--- src/rtl/wb_clint_arbiter.sv ---
// wb_clint_arbiter
//   Shares one Wishbone B4 CLINT slave port between NUM_MASTERS requesters.
//   Grants are registered round-robin and held for the whole cyc window (bus
//   lock). A watchdog answers the granted master with err when the slave
//   leaves a strobe unacknowledged for TIMEOUT cycles (TIMEOUT=0 disables it).
//
//   Ports:
//     clk_i    system clock
//     rst_i    synchronous, active-high reset
//     wb_m_i   requests from masters (cyc, stb, we, adr, dat)
//     wb_s_o   responses to masters (dat, ack, err, rty, stall)
//     wb_m_o   request forwarded to the CLINT slave
//     wb_s_i   response from the CLINT slave
//     grant_o  one-hot current grant, all-zero when idle

package wb_clint_pkg;
  typedef struct packed {
    logic        cyc;
    logic        stb;
    logic        we;
    logic [31:0] adr;
    logic [31:0] dat;
  } wb_master_t;

  typedef struct packed {
    logic [31:0] dat;
    logic        ack;
    logic        err;
    logic        rty;
    logic        stall;
  } wb_slave_t;
endpackage

module wb_clint_arbiter
  import wb_clint_pkg::*;
#(
  parameter int unsigned NUM_MASTERS = 2,
  parameter int unsigned TIMEOUT     = 16
) (
  input  logic                   clk_i,
  input  logic                   rst_i,
  input  wb_master_t             wb_m_i [NUM_MASTERS],
  output wb_slave_t              wb_s_o [NUM_MASTERS],
  output wb_master_t             wb_m_o,
  input  wb_slave_t              wb_s_i,
  output logic [NUM_MASTERS-1:0] grant_o
);

  localparam int unsigned   IW      = (NUM_MASTERS > 1) ? $clog2(NUM_MASTERS) : 1;
  localparam int unsigned   CW      = (TIMEOUT > 0) ? $clog2(TIMEOUT + 1) : 1;
  localparam logic [CW-1:0] TMO_MAX = CW'(TIMEOUT);

  typedef enum logic {
    IDLE,
    BUSY
  } state_e;

  state_e                 state_q, state_d;
  logic [NUM_MASTERS-1:0] grant_q, grant_d;
  logic [IW-1:0]          rr_q, rr_d;
  logic [CW-1:0]          tmo_cnt_q, tmo_cnt_d;

  logic [IW-1:0] gidx;
  logic [IW-1:0] cand;
  logic [IW-1:0] pick;
  logic          found;
  logic          g_cyc;
  logic          g_stb;
  logic          tmo_hit;

  // Index of the granted master, decoded from the one-hot grant register.
  always_comb begin
    gidx = '0;
    for (int unsigned i = 0; i < NUM_MASTERS; i++) begin
      if (grant_q[i]) gidx = IW'(i);
    end
  end

  assign g_cyc   = wb_m_i[gidx].cyc;
  assign g_stb   = wb_m_i[gidx].stb;
  assign tmo_hit = (TIMEOUT != 0) && (state_q == BUSY) && (tmo_cnt_q == TMO_MAX);
  assign grant_o = grant_q;

  // Round-robin search starting at rr_q; first requester found wins.
  always_comb begin
    found = 1'b0;
    pick  = '0;
    cand  = '0;
    for (int unsigned off = 0; off < NUM_MASTERS; off++) begin
      cand = IW'((32'(rr_q) + off) % NUM_MASTERS);
      if (!found && wb_m_i[cand].cyc) begin
        found = 1'b1;
        pick  = cand;
      end
    end
  end

  always_comb begin
    state_d   = state_q;
    grant_d   = grant_q;
    rr_d      = rr_q;
    tmo_cnt_d = '0;

    case (state_q)
      IDLE: begin
        if (found) begin
          state_d = BUSY;
          grant_d = NUM_MASTERS'(1) << pick;
          rr_d    = (pick == IW'(NUM_MASTERS - 1)) ? '0 : pick + IW'(1);
        end
      end
      BUSY: begin
        if (!g_cyc) begin
          state_d = IDLE;
          grant_d = '0;
        end
        // Count only unanswered strobes; the cycle that fires err restarts it.
        if ((TIMEOUT != 0) && g_cyc && g_stb && !wb_s_i.ack && !wb_s_i.err && !tmo_hit) begin
          tmo_cnt_d = tmo_cnt_q + CW'(1);
        end
      end
      default: begin
        state_d = IDLE;
        grant_d = '0;
      end
    endcase
  end

  always_ff @(posedge clk_i) begin
    if (rst_i) begin
      state_q   <= IDLE;
      grant_q   <= '0;
      rr_q      <= '0;
      tmo_cnt_q <= '0;
    end else begin
      state_q   <= state_d;
      grant_q   <= grant_d;
      rr_q      <= rr_d;
      tmo_cnt_q <= tmo_cnt_d;
    end
  end

  // Bus routing: the granted master is passed straight through in BUSY;
  // everyone else is stalled with a quiet response.
  always_comb begin
    wb_m_o = '0;
    for (int unsigned i = 0; i < NUM_MASTERS; i++) begin
      wb_s_o[i]       = '0;
      wb_s_o[i].stall = 1'b1;
    end
    if (state_q == BUSY) begin
      wb_m_o       = wb_m_i[gidx];
      wb_s_o[gidx] = wb_s_i;
      if (tmo_hit) begin
        wb_m_o.stb       = 1'b0;
        wb_s_o[gidx].ack = 1'b0;
        wb_s_o[gidx].err = 1'b1;
      end
    end
  end

  grant_onehot0_a: assert property (@(posedge clk_i) $onehot0(grant_q));

endmodule

--- config.mk ---
export PLATFORM = ihp-sg13g2
export DESIGN_NAME = wb_clint_arbiter
export DESIGN_NICKNAME = d
export VERILOG_FILES = /design/src/rtl/wb_clint_arbiter.sv
export SDC_FILE = /design/constraint.sdc
export NUM_CORES = 1
export LEC_CHECK = 0
export BUFFER_PORTS_ARGS = -buffer_cell sg13g2_buf_1
export CAP_MARGIN = 20
export CELL_PAD_IN_SITES_DETAIL_PLACEMENT = 0
export CELL_PAD_IN_SITES_GLOBAL_PLACEMENT = 1
export CORE_MARGIN = 18
export CORE_UTILIZATION = 19
export CTS_BUF_LIST = sg13g2_buf_8 sg13g2_buf_16
export DETAILED_ROUTE_END_ITERATION = 8
export GPL_TIMING_DRIVEN = 0
export PLACE_DENSITY_LB_ADDON = 0.1
export SLEW_MARGIN = 25
export SYNTH_ARGS = -nofsm -noshare
export SYNTH_HDL_FRONTEND = slang
export SYNTH_SLANG_ARGS = --single-unit
--- constraint.sdc ---
create_clock -name clk_i -period 0.87 [get_ports clk_i]
set_input_delay 0.0435 -clock clk_i [delete_from_list [all_inputs] [get_ports clk_i]]
set_output_delay 0.0435 -clock clk_i [all_outputs]
set_load 0.02 [all_outputs]
==> impl_results.md, run 1 <==
* Number of remaining DRC errors at 0
* DP Worst Slack at -0.875 ns
* Drt total wl at between 15000 and 20000 um
* Hold Crit Class: input port to flip-flop
* Final hold vios at 0
* Placed cells at 626
* Outcome: finished, violations left
* Post-DR vias/cell at 4.73
* R2R cell count at 6
* Power Density at 321 nW/um^2
* Nets at between 800 and 900
* Count of mapped cells out of synthesis at 284
* Leading cell types in the layout, fill and taps excluded: 190 x buf_1, 123 x and2_1, 113 x buf_8, 66 x mux2_1, 65 x buf_2
* Max-cap violations at 0
* Yosys reg bits at 9
* IO Pins at roughly 310
* Largest net degree at the start of global routing at 9
* Grt total ovfl at 0
* P&R area growth vs syn at 153%
* Post-route minimum period at ~1.1 ns
* Worst Path Max Fanout at 7
* Final setup fails at about 150
* Vias in the first global route at roughly 3300
* Final GP Congestion at roughly 0.6
* Worst clock skew at approximately 0.00055 ns
* Pleak at slightly below 0.7 uW
* Slew margin rel. at between 80% and 90%
* Root Buffer: buf_8
* Crit start category: flip-flop
* Row count at 35
* Largest cells by area after synthesis: and2_1 34%, mux2_1 34%, dfrbpq_1 12%
* Worst Min Path Start: rst_i
* Routed len/inst at 29.4 um
* Critical path data required time at 0.83 ns
* Worst-Skew Late Latency at approximately 0.12 ns
* Commonest non-fill, non-tap cell in the layout: buf_1
* Top cell type's share of synthesized area at around a third
* Worst r2r dst: tmo_cnt_q[0]$_SDFF_PP0_
* Metal4 wire length at approximately 360 um
* Core Box Area at between 15000 and 20000 um^2
* Final Cycle Share at 122%
* Metal3 routed wirelength at 8190 um
* I/O Buffers at approximately 310
* Tot Pwr at about 2900 uW
* Pins Over Slew Limit at 0
* FF-to-FF setup slack at -0.12 ns
* First-pass GRT wire length at about 26000 um
* Pins over their fanout limit at 0
* DP Area at between 6000 and 7000 um^2
* RSZ-0062 raised after global routing: yes
* Via count at about 3100
* Initial antenna violation count at 0
* Starting density of the core at 19.7%
* Num CTS Buffers at 3
* Final setup margin at -0.195 ns
* CP Capture Type: output pin
* Crit path kind: flip-flop to output pin
* # diodes at 0
* GRT Util Overall at 7.82%
* R2R Path Start: grant_o[1]$_SDFFE_PP0P_
* DP HPWL at roughly 16000 um
* DIE HEIGHT at 173 um
* Initial DRC count at 130
* Number of synthesis warnings at 1
* DR pass1 iterations at 4
* Cts hold-fix bufs at 0
* Peak VDD IR at ~9900 uV
* CTS tree: done
* Cells on Worst Hold Path at 2
* Sequential area share after synthesis at between 10% and 20%
* Reg clk slew, reported paths at ~0.02 ns
* Post-Layout Inst Area at ~9000 um^2
* Post-Syn Area at between 3000 and 4000 um^2
* Slew of the pin with the lowest slew margin at roughly 0.25 ns
* # Taps at 0
* Number of fill cells at approximately 1100
* Crit path DAT at slightly above 1 ns
* CTS sink count at 9
* Cell taking the most area after synthesis: and2_1
* Yosys cell types at 27
* Share of layout cells above drive strength 1 at between 30% and 40%
* Non-filler cells in the finished layout at roughly 660
* Syn Area/Cell at ~13 um^2
* WHS Endpoint: grant_o[0]$_SDFFE_PP0P_
* Metal2 Routed Length at between 10000 and 15000 um
* FMAX at ~940 MHz
* DRT antenna net count at 0
* Die area at 29800 um^2
* Clock tree buffer depth at 2
* Die width at 173 um
* H-tree Lvls at 1
* Failing checks: negative setup slack
## registers in the layout, indices dropped and copies added, names as in the netlist
signal and flops:
tmo_cnt_q 5, grant_o 2, rr_q 1, state_q 1
## layer usage
layer	share of wire [%]	vias up	global-route usage (%)
Metal2	56	1390	20.2
Metal3	42	43	12.0
Metal4	1.8	0	0
Metal5	0	-	0
Metal1	-	1673	-
## critical path, stage by stage, from the launching register on
cell and delay, ns:
dfrbpq_2 0.20, buf_16 0.09, buf_16 0.07, buf_16 0.07
buf_2 0.08, buf_8 0.07, mux2_1 0.13, and2_1 0.11
buf_8 0.08
## cell families after synthesis
group                     count (synthesis)  synth area share [%]
buffers and inverters                    31                  7.20
and+or+nand+nor                         164                  42.0
muxes                                    67                  34.3
other                                     1                 0.204
xor gates and xnor gates                  4                  1.63
DFF                                       9                  12.4
AOI/OAI and AO/OA                         8                  2.25
## repair_timing
item,in CTS,in global routing
setup buffers,22,11
resized for setup,297,79
gates cloned,0,0
pin swaps,26,19
endpoints found under the setup margin,147,146
## where the power goes
part,switching (uW),internal [uW]
registers,10.8,580
clock network,106,257
logic,725,1200
## synth_stat cells
| cell | count |
|---|---|
| dfrbpq_1 | 9 |
| nand2b_1 | 8 |
| nand3b_1 | 1 |
| and2_1 | 133 |
| nand4_1 | 2 |
| tiehi | 1 |
| nor3_1 | 5 |
| buf_2 | 5 |
| inv_1 | 5 |
| and3_1 | 1 |
| nand3_1 | 2 |
| mux2_2 | 1 |
| xor2_1 | 3 |
| nor2b_1 | 3 |
| xnor2_1 | 1 |
| nand2_1 | 3 |
| nor4_1 | 1 |
| o21ai_1 | 1 |
| mux2_1 | 66 |
| or4_1 | 1 |
| buf_4 | 2 |
| a22oi_1 | 1 |
| buf_8 | 1 |
| a21oi_1 | 5 |
| buf_1 | 18 |
| a221oi_1 | 1 |
| nor2_1 | 4 |
## area by class of cell
| type | count | area, um^2 | share of cell area (%) |
|---|---|---|---|
| inverter | 5 | 27.2 | 0.303 |
| multi-input combinational | 243 | 2920 | 32.6 |
| sequential | 9 | 445 | 4.95 |
| timing repair buffer | 367 | 4950 | 55.2 |
| clock buffer | 3 | 70.8 | 0.789 |
| clock inverter | 1 | 5.44 | 0.0607 |
| tie | 9 | 65.3 | 0.728 |
| buffer | 20 | 488 | 5.44 |
## through the flow
step	TNS, ns	hold slack, ns	util (%)
2_1_floorplan	0	0.0962	-
3_5_place_dp	-64.36	0.256	33.5
5_1_grt	-25.38	0.147	49.7
3_3_place_gp	-14.28	0.256	32.7
6_report	-16.96	0.128	49.7
4_1_cts	-18.79	0.125	45.1
## worst max-delay path by stage
| stage | start | to | slack (ns) | depth (start not counted) |
|---|---|---|---|---|
| 2_1_floorplan | grant_o[1]$_SDFFE_PP0P_ | tmo_cnt_q[4]$_SDFF_PP0_ | 0.01 | 4 |
| 3_3_place_gp | grant_o[1]$_SDFFE_PP0P_ | wb_m_o[44] | -0.17 | 6 |
| 3_5_place_dp | grant_o[1]$_SDFFE_PP0P_ | wb_m_o[35] | -0.87 | 9 |
| 4_1_cts | grant_o[1]$_SDFFE_PP0P_ | wb_m_o[53] | -0.21 | 8 |
| 5_1_grt | grant_o[1]$_SDFFE_PP0P_ | wb_m_o[47] | -0.25 | 8 |
| 6_report | grant_o[1]$_SDFFE_PP0P_ | wb_m_o[28] | -0.20 | 8 |
Power figures use the tool's default switching activity.
==> run 2, diff against run 1 <==
--- a/config.mk
+++ b/config.mk
@@ -7,14 +7,12 @@
 export LEC_CHECK = 0
 export BUFFER_PORTS_ARGS = -buffer_cell sg13g2_buf_1
 export CAP_MARGIN = 20
-export CELL_PAD_IN_SITES_DETAIL_PLACEMENT = 0
-export CELL_PAD_IN_SITES_GLOBAL_PLACEMENT = 1
 export CORE_MARGIN = 18
-export CORE_UTILIZATION = 19
+export CORE_UTILIZATION = 31
 export CTS_BUF_LIST = sg13g2_buf_8 sg13g2_buf_16
 export DETAILED_ROUTE_END_ITERATION = 8
 export GPL_TIMING_DRIVEN = 0
-export PLACE_DENSITY_LB_ADDON = 0.1
+export PLACE_DENSITY = 0.79
 export SLEW_MARGIN = 25
 export SYNTH_ARGS = -nofsm -noshare
 export SYNTH_HDL_FRONTEND = slang
==> run 2 against run 1 <==
Compared with the run above: routed wire length is 21% higher; critical path depth shrank 1; cell area up 1.3%; sequential power hardly changed; setup slack got worse by 0.014 ns; flip-flop and latch count is the same; die area decreased by 31%; the run still ends with negative setup slack unresolved.
==> impl_results.md, run 2 (same netlist as run 1, synthesis figures left out) <==
* FF-to-FF setup slack at -0.21 ns (was -0.12 ns)
* Final GP Congestion at 0.615 (was 0.598)
* Clock tree buffer depth at 2 (unchanged)
* GRT Util Overall at 12.8% (was 7.82%)
* Commonest non-fill, non-tap cell in the layout: buf_1 (unchanged)
* Placed cells at 626 (unchanged)
* Slew of the pin with the lowest slew margin at 0.292 ns (was 0.252 ns)
* Hold Slack at 0.129 ns (was 0.128 ns)
* Most used routing layer: Metal2 (unchanged)
* Slew margin rel. at 88.3% (was 90.0%)
* Critical path data required time at 0.87 ns (was 0.83 ns)
* GR Layer Usage Metal2 at 34.1% (was 20.2%)
* # Taps at 0 (unchanged)
* Die area at 20500 um^2 (was 29800 um^2)
* # diodes at 0 (unchanged)
* Worst r2r dst: tmo_cnt_q[0]$_SDFF_PP0_ (unchanged)
* Reg clk slew, reported paths at 0.03 ns (was 0.02 ns)
* Final setup margin at -0.209 ns (was -0.195 ns)
* Final Cycle Share at 124% (was 122%)
* DR pass1 iterations at 4 (unchanged)
* Cells on Worst Hold Path at 2 (unchanged)
* Metal3 GRT Util at 18.4% (was 12.0%)
* WHS Endpoint: rr_q$_SDFFE_PP0P_ (was grant_o[0]$_SDFFE_PP0P_)
* R2R Path Start: grant_o[1]$_SDFFE_PP0P_ (unchanged)
* Area of the multi-input gates at 2960 um^2 (was 2920 um^2)
* Number of fill cells at 395 (was 1065)
* Vias in the first global route at 3453 (was 3335)
* DP Worst Slack at -0.812 ns (was -0.875 ns)
* Nets at 831 (was 830)
* Crit path kind: flip-flop to flip-flop (was flip-flop to output pin)
* IO Pins at 313 (unchanged)
* Non-filler cells in the finished layout at 658 (was 657)
* Most flops, register: tmo_cnt_q (unchanged)
* Initial antenna violation count at 0 (unchanged)
* Leading cell types in the layout, fill and taps excluded: 192 x buf_1, 117 x and2_1, 111 x buf_8, 66 x mux2_1, 65 x buf_2 (was 190 x buf_1, 123 x and2_1, 113 x buf_8, 66 x mux2_1, 65 x buf_2)
* RSZ-0062 raised after global routing: yes (unchanged)
* I/O Buffers at 312 (unchanged)
* Die width at 143 um (was 173 um)
* First-pass GRT wire length at 28300 um (was 25900 um)
* Global routing Metal4 resource utilization at 0.691% (was 0%)
* Final hold vios at 0 (unchanged)
* DRT antenna net count at 0 (unchanged)
* Grt total ovfl at 0 (unchanged)
* DP HPWL at 15300 um (was 16000 um)
* Drt total wl at 23300 um (was 19300 um)
* Sw Ratio at 31.5% (was 29.2%)
* Metal3 routed wirelength at 9450 um (was 8190 um)
* Clock power share at 12.6% (about the same)
* H-tree Lvls at 1 (unchanged)
* Outcome: finished, violations left (unchanged)
* Crit start category: flip-flop (unchanged)
* Starting density of the core at 31.5% (was 19.7%)
* Max reg flops at 5 (unchanged)
* Initial DRC count at 298 (was 130)
* DP Area at 6050 um^2 (unchanged)
* Peak VDD IR at 3460 uV (was 9900 uV)
* Metal4 wire length at 1910 um (was 356 um)
* Share of power burned in registers at 19.9% (was 20.5%)
* Share of layout cells above drive strength 1 at 35.6% (was 33.8%)
* Post-route minimum period at 1.08 ns (was 1.07 ns)
* CP Capture Type: flip-flop (was output pin)
* Worst-Skew Late Latency at 0.12 ns (about the same)
* P&R area growth vs syn at 156% (was 153%)
* Tot Pwr at 2980 uW (was 2880 uW)
* Routed len/inst at 35.5 um (was 29.4 um)
* R2R cell count at 7 (was 6)
* Post-DR vias/cell at 5.66 (was 4.73)
* FMAX at 927 MHz (was 939 MHz)
* Cts hold-fix bufs at 0 (unchanged)
* Via count at 3727 (was 3106)
* Internal power at 2040 uW (about the same)
* Core Box Area at 11300 um^2 (was 18000 um^2)
* Combinational power share at 67.6% (was 66.9%)
* Post-Layout Inst Area at 9080 um^2 (was 8970 um^2)
* Failing checks: negative setup slack (unchanged)
* Power Density at 328 nW/um^2 (was 321 nW/um^2)
* Worst Path Max Fanout at 8 (was 7)
* Metal2 Routed Length at 11900 um (was 10700 um)
* Max-cap violations at 0 (unchanged)
* Final setup fails at 142 (was 145)
* P_sw at 937 uW (was 842 uW)
* Number of remaining DRC errors at 0 (unchanged)
* Root Buffer: buf_8 (unchanged)
* Hold Crit Class: input port to flip-flop (unchanged)
* Reg area at 448 um^2 (was 445 um^2)
* CTS tree: done (unchanged)
* CTS sink count at 9 (unchanged)
* Largest net degree at the start of global routing at 9 (unchanged)
* Pins Over Slew Limit at 0 (unchanged)
* Worst Min Path Start: rst_i (unchanged)
* Num CTS Buffers at 3 (unchanged)
* DIE HEIGHT at 143 um (was 173 um)
* Crit path DAT at 1.07 ns (was 1.02 ns)
* Row count at 28 (was 35)
* Pleak at 0.289 uW (was 0.688 uW)
* Pins over their fanout limit at 0 (unchanged)
* Worst clock skew at 0.00109 ns (was 0.000549 ns)
run 2: stage by stage:
| stage | util, % | setup TNS (ns) |
|---|---|---|
| global placement | 52.2 | -10.37 |
| floorplan | - | 0 |
| finish | 80.6 | -18.92 |
| CTS | 72.8 | -16.39 |
| detailed placement | 53.6 | -56.01 |
| global route | 80.6 | -25.34 |
run 2: worst max-delay path by stage:
stage	startpoint	end	slack [ns]	depth (start not counted)
after floorplan	grant_o[1]$_SDFFE_PP0P_	tmo_cnt_q[4]$_SDFF_PP0_	0.01	4
after global placement	grant_o[1]$_SDFFE_PP0P_	tmo_cnt_q[4]$_SDFF_PP0_	-0.14	4
after detailed placement	grant_o[1]$_SDFFE_PP0P_	wb_m_o[14]	-0.81	9
after CTS	grant_o[1]$_SDFFE_PP0P_	wb_m_o[53]	-0.20	8
after global routing	grant_o[1]$_SDFFE_PP0P_	tmo_cnt_q[0]$_SDFF_PP0_	-0.27	7
final	grant_o[1]$_SDFFE_PP0P_	tmo_cnt_q[0]$_SDFF_PP0_	-0.21	7
run 2: cell type report:
class / instances / share of cell area, %
Buffer: 19 / 5.03
Sequential cell: 9 / 4.93
Multi-Input combinational cell: 243 / 32.5
Inverter: 5 / 0.300
Timing Repair Buffer: 369 / 55.6
Clock buffer: 3 / 0.779
Clock inverter: 1 / 0.0599
Tie cell: 9 / 0.719
run 2: layer usage:
| layer | vias up | part of all wire [%] |
|---|---|---|
| Metal3 | 238 | 41 |
| Metal1 | 1672 | - |
| Metal4 | 8 | 8.2 |
| Metal2 | 1809 | 51 |
| Metal5 | - | 0.20 |
run 2: repair_timing:
action                                  in CTS  in global routing
pin swaps                                   36                 20
endpoints found under the setup margin     145                144
resized for setup                          310                 89
setup buffers                               22                 15
run 2: power groups by stage:
stage	Combinational [uW]	Clock (uW)	Sequential [uW]
6_report	2010	374	592
5_1_grt	2090	404	593
4_1_cts	1710	378	590
3_5_place_dp	1160	0	588
3_3_place_gp	1100	0	587
2_1_floorplan	688	0	588
run 2: critical path, stage by stage, from the launching register on:
cell,delay [ns]
dfrbpq_2,0.20
buf_16,0.09
buf_1,0.08
buf_8,0.08
mux2_1,0.14
nand4_1,0.15
buf_2,0.14
nor3_2,0.07
==> run 3, diff against run 2 <==
--- a/config.mk
+++ b/config.mk
@@ -7,6 +7,7 @@
 export LEC_CHECK = 0
 export BUFFER_PORTS_ARGS = -buffer_cell sg13g2_buf_1
 export CAP_MARGIN = 20
+export CORE_ASPECT_RATIO = 0.75
 export CORE_MARGIN = 18
 export CORE_UTILIZATION = 31
 export CTS_BUF_LIST = sg13g2_buf_8 sg13g2_buf_16
==> run 3 against run 2 <==
Compared with the run above: final cell count down 0.15%; clock power about the same; register-to-register slack better by 0.03 ns; combinational power down 2%; clock-buffer cell count unchanged; clock skew about the same; global-route usage about the same; routed wire length down 3.9%; largest power group unchanged; setup slack worse by 0.0070 ns; the run still ends with negative setup slack unresolved; total power down 1.5%; flip-flop and latch count unchanged.
==> impl_results.md, run 3 (same netlist as run 1, synthesis figures left out) <==
* Outcome: finished, violations left (unchanged)
* Failing checks: negative setup slack (unchanged)
* DRT antenna net count at 0 (unchanged)
* Initial antenna violation count at 0 (unchanged)
* Crit start category: flip-flop (unchanged)
* Worst clock skew at 0.000686 ns (was 0.00109 ns)
* Grt total ovfl at 0 (unchanged)
* P&R area growth vs syn at 152% (was 156%)
* Power Density at 327 nW/um^2 (was 328 nW/um^2)
* Pins over their fanout limit at 0 (unchanged)
* Cells on Worst Hold Path at 2 (unchanged)
* Final setup fails at 145 (was 142)
* Drt total wl at 22400 um (was 23300 um)
* Crit path kind: flip-flop to output pin (was flip-flop to flip-flop)
* Die area at 20500 um^2 (about the same)
* Root Buffer: buf_8 (unchanged)
* Setup TNS at -20.11 ns (was -18.92 ns)
* Clock tree buffer depth at 2 (unchanged)
* CTS sink count at 9 (unchanged)
* Hold Slack at 0.125 ns (was 0.129 ns)
* RSZ-0062 raised after global routing: yes (unchanged)
* Placed cells at 626 (unchanged)
* CP Capture Type: output pin (was flip-flop)
* FMAX at 921 MHz (was 927 MHz)
* GRT Util Overall at 12.8% (about the same)
* Vias in the first global route at 3412 (was 3453)
* H-tree Lvls at 1 (unchanged)
* Num CTS Buffers at 3 (unchanged)
* Cts hold-fix bufs at 0 (unchanged)
* First-pass GRT wire length at 28600 um (was 28300 um)
* Share of layout cells above drive strength 1 at 35.8% (was 35.6%)
* Final Cycle Share at 125% (was 124%)
* Pleak at 0.290 uW (was 0.289 uW)
* Post-DR vias/cell at 5.50 (was 5.66)
* Critical-path top delay cell: dfrbpq_2 (unchanged)
* Final setup margin at -0.216 ns (was -0.209 ns)
* Pins Over Slew Limit at 0 (unchanged)
* Peak VDD IR at 5750 uV (was 3460 uV)
* IO Pins at 313 (unchanged)
* # diodes at 0 (unchanged)
* Starting density of the core at 31.7% (was 31.5%)
* Crit path DAT at 1.04 ns (was 1.07 ns)
* # Taps at 0 (unchanged)
* Via count at 3611 (was 3727)
* Slew margin rel. at 93.9% (was 88.3%)
* Nets at 830 (was 831)
* Worst Path Max Fanout at 8 (unchanged)
* DIE HEIGHT at 129 um (was 143 um)
* DP HPWL at 15700 um (was 15300 um)
* Worst-Skew Late Latency at 0.12 ns (about the same)
* Max-cap violations at 0 (unchanged)
* R2R cell count at 8 (was 7)
* Post-Layout Inst Area at 8960 um^2 (was 9080 um^2)
* Critical path data required time at 0.83 ns (was 0.87 ns)
* DP Area at 6050 um^2 (unchanged)
* CTS tree: done (unchanged)
* I/O Buffers at 312 (unchanged)
* Final hold vios at 0 (unchanged)
* Post-route minimum period at 1.09 ns (was 1.08 ns)
* Final GP Congestion at 0.654 (was 0.615)
* Die width at 160 um (was 143 um)
* Hold Crit Class: input port to flip-flop (unchanged)
* DR pass1 iterations at 4 (unchanged)
* Commonest non-fill, non-tap cell in the layout: buf_1 (unchanged)
* Reg clk slew, reported paths at 0.02 ns (was 0.03 ns)
* Initial DRC count at 295 (was 298)
* Crit path largest cell delay at 0.21 ns (was 0.20 ns)
* Number of remaining DRC errors at 0 (unchanged)
* Crit-path cells: buf_16 > buf_1 > buf_8 > buf_16 > mux2_1 > and2_2 > buf_8 (was buf_16 > buf_1 > buf_8 > mux2_1 > nand4_1 > buf_2 > nor3_2)
* Core Box Area at 11200 um^2 (was 11300 um^2)
* Slew of the pin with the lowest slew margin at 0.153 ns (was 0.292 ns)
* Routed len/inst at 34.1 um (was 35.5 um)
* Row count at 24 (was 28)
* Max reg flops at 5 (unchanged)
* Most flops, register: tmo_cnt_q (unchanged)
* Non-filler cells in the finished layout at 657 (was 658)
* Leading cell types in the layout, fill and taps excluded: 202 x buf_1, 103 x buf_8, 100 x and2_1, 66 x mux2_1, 62 x buf_2 (was 192 x buf_1, 117 x and2_1, 111 x buf_8, 66 x mux2_1, 65 x buf_2)
* Largest net degree at the start of global routing at 9 (unchanged)
[run 3: cell types whose count changed in the layout (fill, tap and decap cells not counted), sizes merged]
cell,before,now
buf,391,390
[run 3: final cells by class]
class	instances	area (um^2)
buffer	17	408
clock buffer	3	70.8
clock inverter	1	5.44
fill	385	2230
inverter	5	27.2
multi-input combinational	243	2980
sequential	9	445
tie	9	65.3
timing repair buffer	370	4960
[run 3: worst paths after layout]
check / slack [ns] / to / from
max reg2reg: -0.18 / tmo_cnt_q[2]$_SDFF_PP0_ / grant_o[1]$_SDFFE_PP0P_
min: 0.13 / rr_q$_SDFFE_PP0P_ / rst_i
max: -0.22 / wb_m_o[33] / grant_o[1]$_SDFFE_PP0P_
min reg2reg: 0.33 / rr_q$_SDFFE_PP0P_ / rr_q$_SDFFE_PP0P_
[run 3: critical path, delay by kind of cell (launching register included)]
family                 cells  cell delay [ns]
flip-flops                 1             0.21
multiplexers               1             0.18
buffers and inverters      5             0.41
AND/OR/NAND/NOR            1             0.12
[run 3: metal layers]
metal   GRT usage [%]  routed length, um  vias to the layer above
Metal1              -                  -                     1672
Metal2           33.9              11700                     1749
Metal3           19.2               9470                      186
Metal4          0.559               1220                        4
Metal5              0                 69                        -
[run 3: what timing repair did]
action                                  4_1_cts  5_1_grt
gates resized for setup                     288       92
pin swaps                                    30       22
setup buffers                                24       15
endpoints found under the setup margin      147      144
[run 3: metrics by stage]
stage	setup WS [ns]	util [%]	power [uW]
floorplan	0.0124	-	1280
global placement	-0.157	52.6	1700
detailed placement	-0.835	54.1	1760
CTS	-0.203	73.0	2670
global route	-0.257	80.0	3040
finish	-0.216	80.0	2930
[run 3: power breakdown]
group	total [uW]	switching (uW)	internal [uW]
sequential	591	11.5	579
clock	371	114	257
combinational	1970	788	1180
total	2930	914	2020
